## src/rtl/eca_engine.sv

```systemverilog
// rtl/eca_engine.sv - elementary cellular automaton engine with block-addressed access and a run controller
//
// Ports:
//   clk, reset        clock and synchronous active-high reset
//   cfg_rule_i        Wolfram rule number, captured when a start is accepted
//   cfg_wrap_i        1 = toroidal edges, 0 = constant-pad edges, captured on start
//   cfg_pad_i         edge pad value when not wrapping, captured on start
//   wr_en_i/wr_addr_i/wr_data_i   block write, honoured only in IDLE
//   rd_addr_i/rd_data_o           registered block read, one cycle latency
//   start_i/gen_count_i/stop_i    run control; gen_count_i = 0 free-runs until stop_i
//   busy_o            high in every RUN cycle
//   done_o            one-cycle pulse after a run completes or is stopped
//   stable_o          last generation reproduced the previous state
//   gen_o             generations since reset, wrapping
module eca_engine #(
    parameter int NUM_CELLS = 64,
    parameter int BLOCK_W   = 8,
    parameter int GEN_W     = 16,
    localparam int NUM_BLOCKS = NUM_CELLS / BLOCK_W,
    localparam int ADDR_W     = $clog2(NUM_BLOCKS)
) (
    input  logic               clk,
    input  logic               reset,
    input  logic [7:0]         cfg_rule_i,
    input  logic               cfg_wrap_i,
    input  logic               cfg_pad_i,
    input  logic               wr_en_i,
    input  logic [ADDR_W-1:0]  wr_addr_i,
    input  logic [BLOCK_W-1:0] wr_data_i,
    input  logic [ADDR_W-1:0]  rd_addr_i,
    output logic [BLOCK_W-1:0] rd_data_o,
    input  logic               start_i,
    input  logic [GEN_W-1:0]   gen_count_i,
    input  logic               stop_i,
    output logic               busy_o,
    output logic               done_o,
    output logic               stable_o,
    output logic [GEN_W-1:0]   gen_o
);

    localparam logic [0:0] ST_IDLE = 1'b0;
    localparam logic [0:0] ST_RUN  = 1'b1;

    logic [0:0]           state_q;
    logic [NUM_CELLS-1:0] cells_q;
    logic [NUM_CELLS-1:0] cells_d;
    logic [NUM_CELLS-1:0] next_cells;
    logic [NUM_CELLS+1:0] ext;
    logic [7:0]           rule_q;
    logic                 wrap_q;
    logic                 pad_q;
    logic [GEN_W-1:0]     remaining_q;
    logic [BLOCK_W-1:0]   rd_next;

    // ext[0] is the virtual cell[-1], ext[NUM_CELLS+1] the virtual cell[NUM_CELLS],
    // so ext[i +: 3] is exactly {L, C, R} for cell i.
    always_comb begin
        ext = {(wrap_q ? cells_q[0] : pad_q), cells_q, (wrap_q ? cells_q[NUM_CELLS-1] : pad_q)};
        next_cells = '0;
        for (int i = 0; i < NUM_CELLS; i++) begin
            next_cells[i] = rule_q[ext[i +: 3]];
        end
    end

    // Cell update: a write in IDLE or one generation in RUN. Addresses that match
    // no block fall through the loop and leave the cells untouched.
    always_comb begin
        cells_d = cells_q;
        if (state_q == ST_RUN) begin
            cells_d = next_cells;
        end else if (wr_en_i) begin
            for (int b = 0; b < NUM_BLOCKS; b++) begin
                if (wr_addr_i == ADDR_W'(b)) begin
                    cells_d[b*BLOCK_W +: BLOCK_W] = wr_data_i;
                end
            end
        end
    end

    // Read port sees the post-edge cell value, hence it muxes cells_d, not cells_q.
    always_comb begin
        rd_next = '0;
        for (int b = 0; b < NUM_BLOCKS; b++) begin
            if (rd_addr_i == ADDR_W'(b)) begin
                rd_next = cells_d[b*BLOCK_W +: BLOCK_W];
            end
        end
    end

    always_ff @(posedge clk) begin
        if (reset) begin
            state_q     <= ST_IDLE;
            cells_q     <= NUM_CELLS'(1);
            rule_q      <= 8'd110;
            wrap_q      <= 1'b1;
            pad_q       <= 1'b0;
            remaining_q <= '0;
            rd_data_o   <= '0;
            done_o      <= 1'b0;
            stable_o    <= 1'b0;
            gen_o       <= '0;
        end else begin
            cells_q   <= cells_d;
            rd_data_o <= rd_next;
            done_o    <= 1'b0;
            case (state_q)
                ST_IDLE: begin
                    if (wr_en_i) begin
                        stable_o <= 1'b0;
                    end else if (start_i) begin
                        rule_q      <= cfg_rule_i;
                        wrap_q      <= cfg_wrap_i;
                        pad_q       <= cfg_pad_i;
                        remaining_q <= gen_count_i;
                        state_q     <= ST_RUN;
                    end
                end
                ST_RUN: begin
                    gen_o    <= gen_o + GEN_W'(1);
                    stable_o <= (next_cells == cells_q);
                    // remaining_q == 0 marks a free run; it is never decremented there.
                    if (remaining_q != '0) begin
                        remaining_q <= remaining_q - GEN_W'(1);
                    end
                    if (stop_i || remaining_q == GEN_W'(1)) begin
                        state_q     <= ST_IDLE;
                        remaining_q <= '0;
                        done_o      <= 1'b1;
                    end
                end
                default: state_q <= ST_IDLE;
            endcase
        end
    end

    assign busy_o = (state_q == ST_RUN);

endmodule

```

## config.mk

```make
export PLATFORM = asap7
export DESIGN_NAME = eca_engine
export DESIGN_NICKNAME = d
export VERILOG_FILES = /design/src/rtl/eca_engine.sv
export SDC_FILE = /design/constraint.sdc
export NUM_CORES = 1
export LEC_CHECK = 0
export BUFFER_PORTS_ARGS = -buffer_cell BUFx2_ASAP7_75t_R
export CORE_ASPECT_RATIO = 0.9
export CORE_MARGIN = 1
export CORE_UTILIZATION = 35
export CORNER = BC
export CTS_BUF_LIST = BUFx16f_ASAP7_75t_R
export DETAILED_ROUTE_END_ITERATION = 10
export GPL_ROUTABILITY_DRIVEN = 0
export HOLD_SLACK_MARGIN = 15.0
export PLACE_DENSITY = 0.59
export SKIP_LAST_GASP = 1
export SLEW_MARGIN = 30
export SYNTH_ARGS = -nofsm -noshare
export SYNTH_HDL_FRONTEND = slang
export SYNTH_SLANG_ARGS = --single-unit
```

## constraint.sdc

```tcl
# times in ps, capacitances in fF
create_clock -name clk -period 316 [get_ports clk]
set_clock_uncertainty 10 [all_clocks]
set_input_delay 63.2 -clock clk [delete_from_list [all_inputs] [get_ports clk]]
set_output_delay 63.2 -clock clk [all_outputs]
set_load 1 [all_outputs]
```

Yosys cells after proc, flatten, opt, wreduce, memory -nomap -nowiden:

Index checks and enable logic that the tools add are counted.

* input port bits: 45
* register bits: 117
* word-level logic and storage cells: 265

* muxes and demuxes: 160
* add/sub/neg operators: 2
* bitwise gates (word level): 2
* $lt $le $gt $ge: 64
* reductions and logical operators: 7
* eq/ne operators: 20

Operator list (number)
* $lt 3x4->1 const B: 64
* $bmux 1 s3: 64
* $mux 64: 2
* $mux 8: 16
* $mux 1: 71
* $eq 64x64->1: 1
* $mux 16: 4
* $pmux 16 s2: 1
* $eq 3x3->1 const B: 8
* $add 16x1->16 const B: 1
* $eq 16x1->1 const B: 1
* $reduce_bool 16->1: 1
* $sub 16x1->16 const B: 1
* $eq 3x2->1 const B: 4
* $eq 3x1->1 const B: 2
* $logic_not 3->1: 2
* $ne 2x2->1 const B: 3
* $reduce_and 3->1: 2
* $pmux 1 s2: 2
* $ne 3x1->1 const B: 1
* $not 1->1: 2
* $reduce_or 2->1: 1
* $logic_or 1x1->1: 1

Depth between registers and ports, before layout:

Gate-level depths: netlist of the first run.

* depth in word-level cells: 12
* gate-level depth with buffers: 11
* gate-level depth less buffers: 8

Least setup slack after synthesis of the first run:

OpenSTA, ideal clock, no wires.

* path type: reg-to-reg
* from: register remaining_q[0]
* to: register remaining_q[1]
* clock period less this slack: 289.6 ps
* path buffers: 1
* cell stages (with the launch flop): 10
* slack: 26.4 ps
* arrival time: 264.3 ps
* cell sequence: DFFHQNx1 -> AND4x1 -> AND4x1 -> AND3x1 -> AND3x1 -> AOI21x1 -> BUFx2 -> OA21x2 -> OA21x2 -> NOR2x1

* longest elaborated chain between the ends: 4
* elaborated cells on any way between the ends: 9
* those cells by class: add/sub (1); eq/ne (2); mux (3); reduce/logical (3)

Ends and longest elaborated chain
* start: declaration: line 52 `logic [GEN_W-1:0] remaining_q;`
* start signal: assignment: line 114 `remaining_q <= gen_count_i;`
* start signal: assignment: line 123 `remaining_q <= remaining_q - GEN_W'(1);`
* $sub 16x1->16 or $eq 16x1->1 (tied branches): line 123, 125
* $mux 16 or $logic_or 1x1->1 (tied branches): line 122, 125
* $mux 16 or $ne 3x1->1 (tied branches)
* $pmux 16 s2 or $reduce_and 3->1 (tied branches)

Parallel ways exist; a longest one is shown, timed or not. The select of a mux whose other input is x is not followed.
A chain may end at the register's enable or synchronous reset.

Final worst setup path of the first run:

* from: register gen_o[3]
* to: register gen_o[15]

* longest elaborated chain between the ends: 1

Ends and longest elaborated chain
* start: declaration: line 38 `output logic [GEN_W-1:0] gen_o`
* start signal: assignment: line 119 `gen_o <= gen_o + GEN_W'(1);`
* $add 16x1->16: line 119

No other way between the ends.

==> results.md, run 1 <==
* CP required at 341 ps
* Least-Margin Pin Slew at 115.6 ps
* CTS tree: done
* Startpoint types: register
* Post-route ant nets at 0
* Fin. Hold Viols at 0
* DRC violations left at 0
* WL final at 5819 um
* Setup TNS at 0 ps
* Critical path's top delay family: simple AND/OR/NAND/NOR gates
* Most frequent CP cell: OR3x2
* Post_cts resized at 0
* Total of max-cap violations at 0
* CP Buf/Inv Count at 0
* Clock sinks at 117
* Die height at 23.35 um
* Max-slew headroom at 0.6389
* Clock-pin slew on the worst setup and hold paths at 9 ps
* Sequential cell area at 34.13 um^2
* Largest net degree at the start of global routing at 66
* Drt first pass iters at 5
* GRT Util Overall at 0.1136
* Synth Instances at 1628
* Filler cells at 2455
* Tightest Hold Check Type: in -> reg
* Grt total ovfl at 0
* Avg WL per Cell at 3.187 um
* PD cells at 13420 nW/um^2
* I/O pin total at 72
* Chip width at 25.72 um
* Post-synth top flop: DFFHQNx1
* Initial core utilization at 0.3558
* Arrival @ worst endpoint at 328 ps
* Post-Syn Area at 177.2 um^2
* Clk buf depth at 2
* Final setup vio count at 0
* Worst Setup End Kind: register
* Hold WS at 24.56 ps
* I/O Buffers at 71
* Placeable core region at 498.1 um^2
* Nets at 1702
* Syn Area/Cell at 0.1089 um^2
* Cts hold-fix bufs at 0
* Area taken by multi-input logic gates at 126.8 um^2
* Root Driver: BUFx16f
* Setup Buffers After CTS at 0
* CP peak stage delay at 45 ps
* Vias in the first global route at 13900
* Vias per Instance at 9.154
* Clock Latency Late Sink at 50 ps
* Leak at 140.4 nW
* Peak supply drop at 6.750 mV
* Synth warn at 1
* Final Max Tran Viols at 0
* DP HPWL at 4198 um
* Ys async rst share at 0
* Fin crit share at 0.9580
* Max Fclk at 3303 MHz
* CP Class: reg -> reg
* Tmin final at 302.7 ps
* Crit-path max FO at 5
* Core Rows at 78
* Iter 0 DRT Violations at 654
* Synth Register Bits at 117
* RSZ-0062 raised after global routing: false
* Layout cell share with drive strength beyond 1 at 0.4341
* Global-route wire length before repair at 8329 um
* CP max stage cell: OR5x1
* Syn Nets at 1673
* Die area at 600.5 um^2
* Status: completed
* Total CTS buffers at 17
* Total vias in the final route at 16720
* Register area share after synthesis at 0.1925
* # diodes at 0
* Total power at 2.573 mW
* H-tree depth at 4
* Netlist cell types at 37
* Area growth syn-to-layout at 8.186%
* Worst-path cell chain: OR5x1 > OR3x2 > OR3x2 > OR2x6 > OR4x2 > OR3x2 > OR3x1 > AOI21x1
==> cell type report <==
type,count,area share
Clock buffer,17,0.02844
Tap cell,156,0.02372
Inverter,123,0.02821
Sequential cell,117,0.1780
Multi-Input combinational cell,1238,0.6612
Clock inverter,15,0.004867
Timing Repair Buffer,160,0.07551
==> kinds of logic after synthesis <==
logic type	Yosys count	synth area share
AOI/OAI and AO/OA	622	0.3857
and+or+nand+nor	576	0.2934
buffers and inverters	273	0.09214
DFF	117	0.1925
xor gates and xnor gates	40	0.03620
==> path summary, 6_finish.rpt <==
| path | startpoint | end | slack, ps | cells after the start |
|---|---|---|---|---|
| worst min register to register | gen_o[12] | gen_o[13] | 33 | 2 |
| worst max-delay path | gen_o[3] | gen_o[15] | 13 | 8 |
| worst min-delay path | cfg_rule_i[0] | rule_q[0] | 25 | 2 |
| worst max register to register | gen_o[3] | gen_o[15] | 13 | 8 |
==> layer usage <==
metal / GRT usage / wire length [um]
M7: 0 / 0
M6: 0 / 3
M5: 0.02395 / 152
M4: 0.03215 / 856
M3: 0.2263 / 2750
M2: 0.2694 / 2056
==> state kept, by name, summed over array words and instances (netlist names) <==
signal       count
stable_o         1
pad_q            1
done_o           1
cells_q         64
gen_o           16
rule_q           8
rd_data_o        8
wrap_q           1
remaining_q     16
busy_o           1
==> synth_stat cells (all sizes together) (2+ instances only) <==
cell	instances	area [um^2]
AND2	93	8.136
AND3	60	5.249
AND4	23	2.347
AND5	7	0.8165
AO21	161	14.08
AO221	14	2.041
AO32	23	2.683
AOI21	23	2.683
AOI211	7	1.225
AOI22	4	0.5832
BUF	150	10.95
DFFHQN	117	34.12
INV	123	5.380
NAND2	194	16.97
NAND3	8	1.283
NOR2	43	3.762
NOR3	2	0.3208
OA21	77	7.859
OA211	263	30.68
OA22	3	0.4374
OA222	2	0.3499
OA33	3	0.4374
OAI21	33	3.849
OAI22	7	1.021
OR2	45	4.024
OR3	91	8.048
OR4	9	0.9331
XNOR2	39	6.255
==> cell usage in the layout (no fill, tap or decap), types with 8 or more instances in the layout <==
master / instances
AND3x1: 60
BUFx6f: 20
BUFx16f: 17
OAI21x1: 33
AOI21x1: 23
AO21x1: 161
OA211x2: 263
AND2x2: 93
OR4x1: 8
XNOR2x2: 39
AND4x1: 23
NAND2x1: 194
INVx1: 123
OR3x1: 87
NOR2x1: 43
BUFx3: 68
OR2x2: 44
DFFHQNx1: 116
AO32x1: 23
NAND3x1: 8
AO221x1: 14
OA21x2: 77
BUFx2: 71
INVx2: 11
==> power by group <==
part / switching, mW / internal (mW)
registers: 0.0707 / 0.624
clock network: 0.301 / 0.507
logic: 0.512 / 0.558
==> metrics by stage <==
stage	instances	util	area [um^2]	worst slack, ps
6_report	1826	0.3849	191.7	13.27
5_1_grt	1826	0.3849	191.7	7.947
4_1_cts	1826	0.3849	191.7	14.76
3_5_place_dp	1794	0.3721	185.4	17.50
3_3_place_gp	1794	0.3721	185.4	19.26
2_1_floorplan	1628	-	177.2	26.43
Power figures use the tool's default switching activity.
==> run 2, diff against run 1 <==
--- a/config.mk
+++ b/config.mk
@@ -6,5 +6,5 @@
 export NUM_CORES = 1
 export LEC_CHECK = 0
-export BUFFER_PORTS_ARGS = -buffer_cell BUFx2_ASAP7_75t_R
+export BUFFER_PORTS_ARGS = -buffer_cell BUFx4_ASAP7_75t_R
 export CORE_ASPECT_RATIO = 0.9
 export CORE_MARGIN = 1
@@ -16,4 +16,5 @@
 export HOLD_SLACK_MARGIN = 15.0
 export PLACE_DENSITY = 0.59
+export RECOVER_POWER = 50
 export SKIP_LAST_GASP = 1
 export SLEW_MARGIN = 30
--- a/constraint.sdc
+++ b/constraint.sdc
@@ -4,3 +4,3 @@
 set_input_delay 63.2 -clock clk [delete_from_list [all_inputs] [get_ports clk]]
 set_output_delay 63.2 -clock clk [all_outputs]
-set_load 1 [all_outputs]
+set_load 2 [all_outputs]
==> run 2 against run 1 <==
Compared with the run above:
- sequential cell count did not move
- core utilization rose by 0.54 points
- cell area rose by 1.4%
- wire length fell by 1.4%
- sequential share of layout area fell by 0.24 points
- non-clock buffer count rose by 2
- die area did not move
- clock power rose by 6.6%
- critical path depth fell by 4
- critical path type is now reg -> out
==> results.md, run 2 (synthesized netlist as in run 1, its figures left out) <==
* Avg WL per Cell at 3.138 um
* Top flop regs: cells_q (64), gen_o (16), remaining_q (16)
* # diodes at 0
* CP required at 243 ps
* WL final at 5739 um
* Max reg flops at 64
* Total CTS buffers at 17
* Clk buf depth at 2
* Fin crit share at 0.9648
* Fin. Hold Viols at 0
* H-tree depth at 4
* Max Fclk at 3280 MHz
* Hold WS at 30.98 ps
* Peak supply drop at 6.347 mV
* Tightest Hold Check Type: in -> reg
* Commonest non-fill, non-tap cell in the layout: OA211x2
* Vias per Instance at 9.152
* CTS tree: done
* Iter 0 DRT Violations at 533
* Worst reg2reg path endpoint: rd_data_o[0]
* Hold Path Sink: rule_q[0]
* Setup TNS at 0 ps
* DRC violations left at 0
* Core Rows at 78
* Drt first pass iters at 4
* GRT Util Overall at 0.1116
* Most frequent cells in the layout: OA211x2, NAND2x1, AO21x1, INVx1, DFFHQNx1
* Total vias in the final route at 16740
* Vias in the first global route at 13550
* Startpoint types: register
* Filler cells at 2462
* Root Driver: BUFx16f
* DP HPWL at 4198 um
* I/O pin total at 72
* Clock-pin slew on the worst setup and hold paths at 10 ps
* R2R Setup Slk at 13 ps
* Least-Margin Pin Slew at 162.5 ps
* Worst-path cell chain: BUFx6f > INVx8 > BUFx3 > BUFx4
* Total of max-cap violations at 0
* Largest net degree at the start of global routing at 70
* Cts hold-fix bufs at 0
* Clock Latency Late Sink at 49 ps
* PD cells at 13600 nW/um^2
* CP Class: reg -> out
* Worst Setup End Kind: primary output
* Crit-path max FO at 69
* Placeable core region at 498.1 um^2
* Tmin final at 304.9 ps
* Global-route wire length before repair at 8220 um
* Clock sinks at 117
* Register bank with the most flops: cells_q
* RSZ-0062 raised after global routing: false
* Min-delay src: cfg_rule_i[0]
* Nets at 1705
* Initial core utilization at 0.3558
* Area growth syn-to-layout at 9.691%
* Worst hold path stage count at 2
* I/O Buffers at 71
* CP peak stage delay at 43 ps
* Max-slew headroom at 0.4923
* RR Startpoint: busy_o
* Layout cell share with drive strength beyond 1 at 0.4340
* Grt total ovfl at 0
* Final Max Tran Viols at 0
* Arrival @ worst endpoint at 232 ps
* Status: completed
* Leak at 143.2 nW
* CP max stage cell: DFFHQNx2
* Post-route ant nets at 0
* Die area at 600.5 um^2
* Reg2Reg Depth at 8
* Final setup vio count at 0
* Chip width at 25.72 um
* Die height at 23.35 um
-- run 2: changes by cell type in the layout (fill, tap and decap cells not counted) --
| cell | delta |
|---|---|
| BUFx16f | +2 |
| INVx5 | -1 |
| BUFx4 | +70 |
| AOI21x1 | +1 |
| INVx1 | +1 |
| BUFx6f | -3 |
| INVx2 | -3 |
| BUFx2 | -67 |
| INVx8 | +1 |
| BUFx3 | +2 |
-- run 2: what timing repair did --
| item | 4_1_cts | 5_1_grt |
|---|---|---|
| setup endpoints to repair | 0 | 23 |
| setup buffers | 0 | 3 |
| gates resized for setup | 0 | 6 |
-- run 2: where the power goes --
part | switching, mW | internal, mW | total, mW | leakage, nW
clock network | 0.302 | 0.560 | 0.862 | 6.64
registers | 0.0640 | 0.623 | 0.687 | 18.9
logic | 0.524 | 0.569 | 1.09 | 118
total | 0.890 | 1.75 | 2.64 | 143
-- run 2: worst max path at each step --
stage	cells after the start	endpoint	from	slack, ps
detailed placement	8	remaining_q[11]	busy_o	7
floorplan	9	remaining_q[1]	remaining_q[0]	26
finish	4	busy_o	busy_o	11
global route	4	busy_o	busy_o	3
CTS	8	remaining_q[14]	busy_o	4
global placement	8	remaining_q[9]	busy_o	8
-- run 2: worst max-delay path: cells and delay by family (launching register included) --
family	cells	cell delay, ps
buf+inv	4	93
flops	1	43
-- run 2: cell type report --
class	count	area, um^2	area share
Inverter	123	5.482	0.02820
Sequential cell	117	34.13	0.1756
Tap cell	156	4.549	0.02340
Clock buffer	19	6.094	0.03135
Multi-Input combinational cell	1239	126.9	0.6528
Timing Repair Buffer	162	16.48	0.08475
Clock inverter	13	0.7727	0.003975
-- run 2: metrics by stage --
| step | instances | power (mW) | instance area [um^2] | utilization | setup WS [ps] |
|---|---|---|---|---|---|
| 4_1_cts | 1825 | 2.627 | 194.1 | 0.3898 | 4.234 |
| 3_3_place_gp | 1793 | 1.769 | 187.3 | 0.3760 | 8.052 |
| 6_report | 1829 | 2.643 | 194.4 | 0.3903 | 11.13 |
| 2_1_floorplan | 1628 | 1.590 | 177.2 | - | 26.43 |
| 3_5_place_dp | 1793 | 1.769 | 187.3 | 0.3760 | 7.214 |
| 5_1_grt | 1829 | 2.699 | 194.4 | 0.3903 | 2.615 |
-- run 2: layer usage --
| layer | routed length [um] | vias up | share of wire | GRT usage |
|---|---|---|---|---|
| M1 | - | 5935 | - | - |
| M2 | 2149 | 9143 | 0.37 | 0.2733 |
| M3 | 2708 | 1522 | 0.47 | 0.2197 |
| M4 | 749 | 133 | 0.13 | 0.02775 |
| M5 | 121 | 4 | 0.021 | 0.01987 |
| M6 | 7 | 2 | 0.0012 | 0.0008150 |
| M7 | 3 | - | 0.00052 | 0.0005677 |
==> run 3, diff against run 2 <==
Settings changed: ABC_AREA from default to 1, PLACE_DENSITY 0.59 to 0.58.
==> run 3 against run 2 <==
Compared with the run above:
- wire length grew 33%
- largest cell class unchanged
- clock power grew 3.2%
- sequential power shrank 4.8%
- power grew 10%
- clock-buffer cell count is the same
- worst setup slack gained 9.9 ps
- worst hold slack lost 7.9 ps
==> results.md, run 3 <==
* WP depth at 3
* Xor and xnor area share after synthesis at 0.01230
* Register area share after synthesis at 0.1308
* Post-synthesis adder-cell area fraction at 0
* Final setup vio count at 0
* CP Class: reg -> out
* Synth warn at 1
* RR Startpoint: rule_q[5]
* Fin crit share at 0.9335
* CP Capture Point: busy_o
* I/O pin total at 72
* Avg WL per Cell at 2.806 um
* Setup Buffers After CTS at 0
* CP required at 243 ps
* Vias in the first global route at 19370
* CTS tree: done
* Arrival @ worst endpoint at 222 ps
* Netlist cell types at 37
* R2R Setup Slk at 26 ps
* Chip width at 30.77 um
* Cells after DPL at 2685
* CP max stage cell: DFFHQNx2
* Dominant cell type by area after synthesis: NAND2x1
* Area growth syn-to-layout at 5.468%
* Leak at 189.8 nW
* Worst Setup End Kind: primary output
* CP Buf/Inv Count at 3
* Simple-gate share of the synthesized area at 0.3489
* Least-Margin Pin Slew at 114.6 ps
* Max reg flops at 64
* Syn Area/Cell at 0.1061 um^2
* Layout cell share with drive strength beyond 1 at 0.2650
* Clock sinks at 117
* Commonest non-fill, non-tap cell in the layout: NAND2x1
* Fin. Hold Viols at 0
* Most common cell in the netlist: NAND2x1
* Nets at 2511
* H-tree depth at 4
* Worst Setup SP: busy_o
* Post-synth top flop: DFFHQNx1
* Die area at 858.4 um^2
* Synth Register Bits at 117
* Post-Syn Area at 260.8 um^2
* Crit-path max FO at 26
* Top flop regs: cells_q (64), gen_o (16), remaining_q (16)
* DP HPWL at 5564 um
* Synth Instances at 2459
* Reg2Reg Depth at 13
* Total power at 2.912 mW
* Largest net degree at the start of global routing at 73
* Worst-path cell chain: INVx2 > BUFx6f > BUFx4
* Clock Latency Late Sink at 49 ps
* Max Fclk at 3390 MHz
* Compound-cell area share of the yosys netlist at 0.4015
* Worst reg2reg path endpoint: stable_o
* Critical path's top delay family: buffers and inverters
* Grt total ovfl at 0
* Placeable core region at 736.9 um^2
* Peak supply drop at 7.097 mV
* Post-synth top area share at 0.1432
* Clk buf depth at 2
* Core Rows at 95
* PD cells at 10590 nW/um^2
* Drt first pass iters at 4
* DR WL M4 at 1052 um
* Clock-pin slew on the worst setup and hold paths at 9 ps
* Setup TNS at 0 ps
* Non-Filler Instances at 2717
* Root Driver: BUFx16f
* Most frequent cells in the layout: NAND2x1, NOR2x1, OAI21x1, AOI21x1, OA21x2
* Post-route ant nets at 0
* DRC violations left at 0
* Syn Nets at 2504
* Tightest Hold Check Type: in -> reg
* RSZ-0062 raised after global routing: false
* Initial core utilization at 0.3539
* Final Max Tran Viols at 0
* M2 WL at 2911 um
* Top post-synthesis cells by area: NAND2x1, DFFHQNx1, OAI21x1
* DR WL M3 at 3563 um
* CP peak stage delay at 56 ps
* Largest family of logic cells by synthesized area: compound AO/OA/AOI/OAI gates
* Status: completed
* Vias per Instance at 8.047
* # diodes at 0
* Die height at 27.90 um
* Global-route wire length before repair at 11290 um
* Total CTS buffers at 17
* Cts hold-fix bufs at 0
* Startpoint types: register
* Register bank with the most flops: cells_q
* Total vias in the final route at 21860
* I/O Buffers at 71
* WL final at 7625 um
* Total of max-cap violations at 0
* Max-slew headroom at 0.6419
* Tmin final at 295.0 ps
* Ys async rst share at 0
* Synth cell count leaders: NAND2x1, NOR2x1, OAI21x1, AOI21x1, OA21x2
* Post_cts resized at 0
* Iter 0 DRT Violations at 436
* GRT Util Overall at 0.1068
==> run 3: how the worst min path moves through the flow <==
stage / from / to / slack [ps] / depth (start not counted)
after global routing: gen_count_i[10] / remaining_q[10] / 22 / 3
final: gen_count_i[10] / remaining_q[10] / 23 / 3
after detailed placement: remaining_q[15] / remaining_q[15] / 38 / 3
after floorplan: stable_o / stable_o / 35 / 2
after global placement: gen_o[7] / gen_o[7] / 38 / 2
after CTS: gen_count_i[13] / remaining_q[13] / 17 / 3
==> run 3: metrics by stage <==
stage / hold WS [ps] / worst slack, ps / utilization / instance area [um^2]
after global routing: 21.78 / 13.58 / 0.3733 / 275.1
final: 23.09 / 21.02 / 0.3733 / 275.1
after floorplan: 34.88 / 80.64 / - / 260.8
after global placement: 37.54 / 30.35 / 0.3639 / 268.2
after detailed placement: 37.75 / 28.99 / 0.3639 / 268.2
after CTS: 16.62 / 20.06 / 0.3735 / 275.2
==> run 3: where the power goes <==
| part | internal [mW] | total (mW) | leakage, nW | switching (mW) |
|---|---|---|---|---|
| clock network | 0.566 | 0.890 | 6.83 | 0.324 |
| registers | 0.614 | 0.654 | 19.1 | 0.0405 |
| logic | 0.524 | 1.37 | 164 | 0.843 |
==> run 3: layout make-up <==
| class | instances | area, um^2 |
|---|---|---|
| Inverter | 166 | 7.961 |
| Fill cell | 3597 | 461.8 |
| Clock buffer | 19 | 6.094 |
| Timing Repair Buffer | 198 | 20.00 |
| Sequential cell | 117 | 34.20 |
| Multi-Input combinational cell | 1966 | 198.9 |
| Tap cell | 238 | 6.940 |
| Clock inverter | 13 | 0.9477 |
==> run 3: tightest hold or removal path, delay by kind of cell <==
family	cells	cell delay (ps)
buf+inv	1	16
compound gates	2	14
==> run 3: cells by family after synthesis <==
logic type,Yosys count
buffers and inverters,376
AND/OR/NAND/NOR,1019
flip-flops,117
XOR/XNOR,20
AO/OA/AOI/OAI,927
==> run 3: layer usage <==
metal | up-vias | GRT usage
M3 | 1489 | 0.2053
M2 | 12130 | 0.2629
M7 | - | 0
M6 | 0 | 0
M4 | 108 | 0.03964
M1 | 8131 | -
M5 | 2 | 0.01241
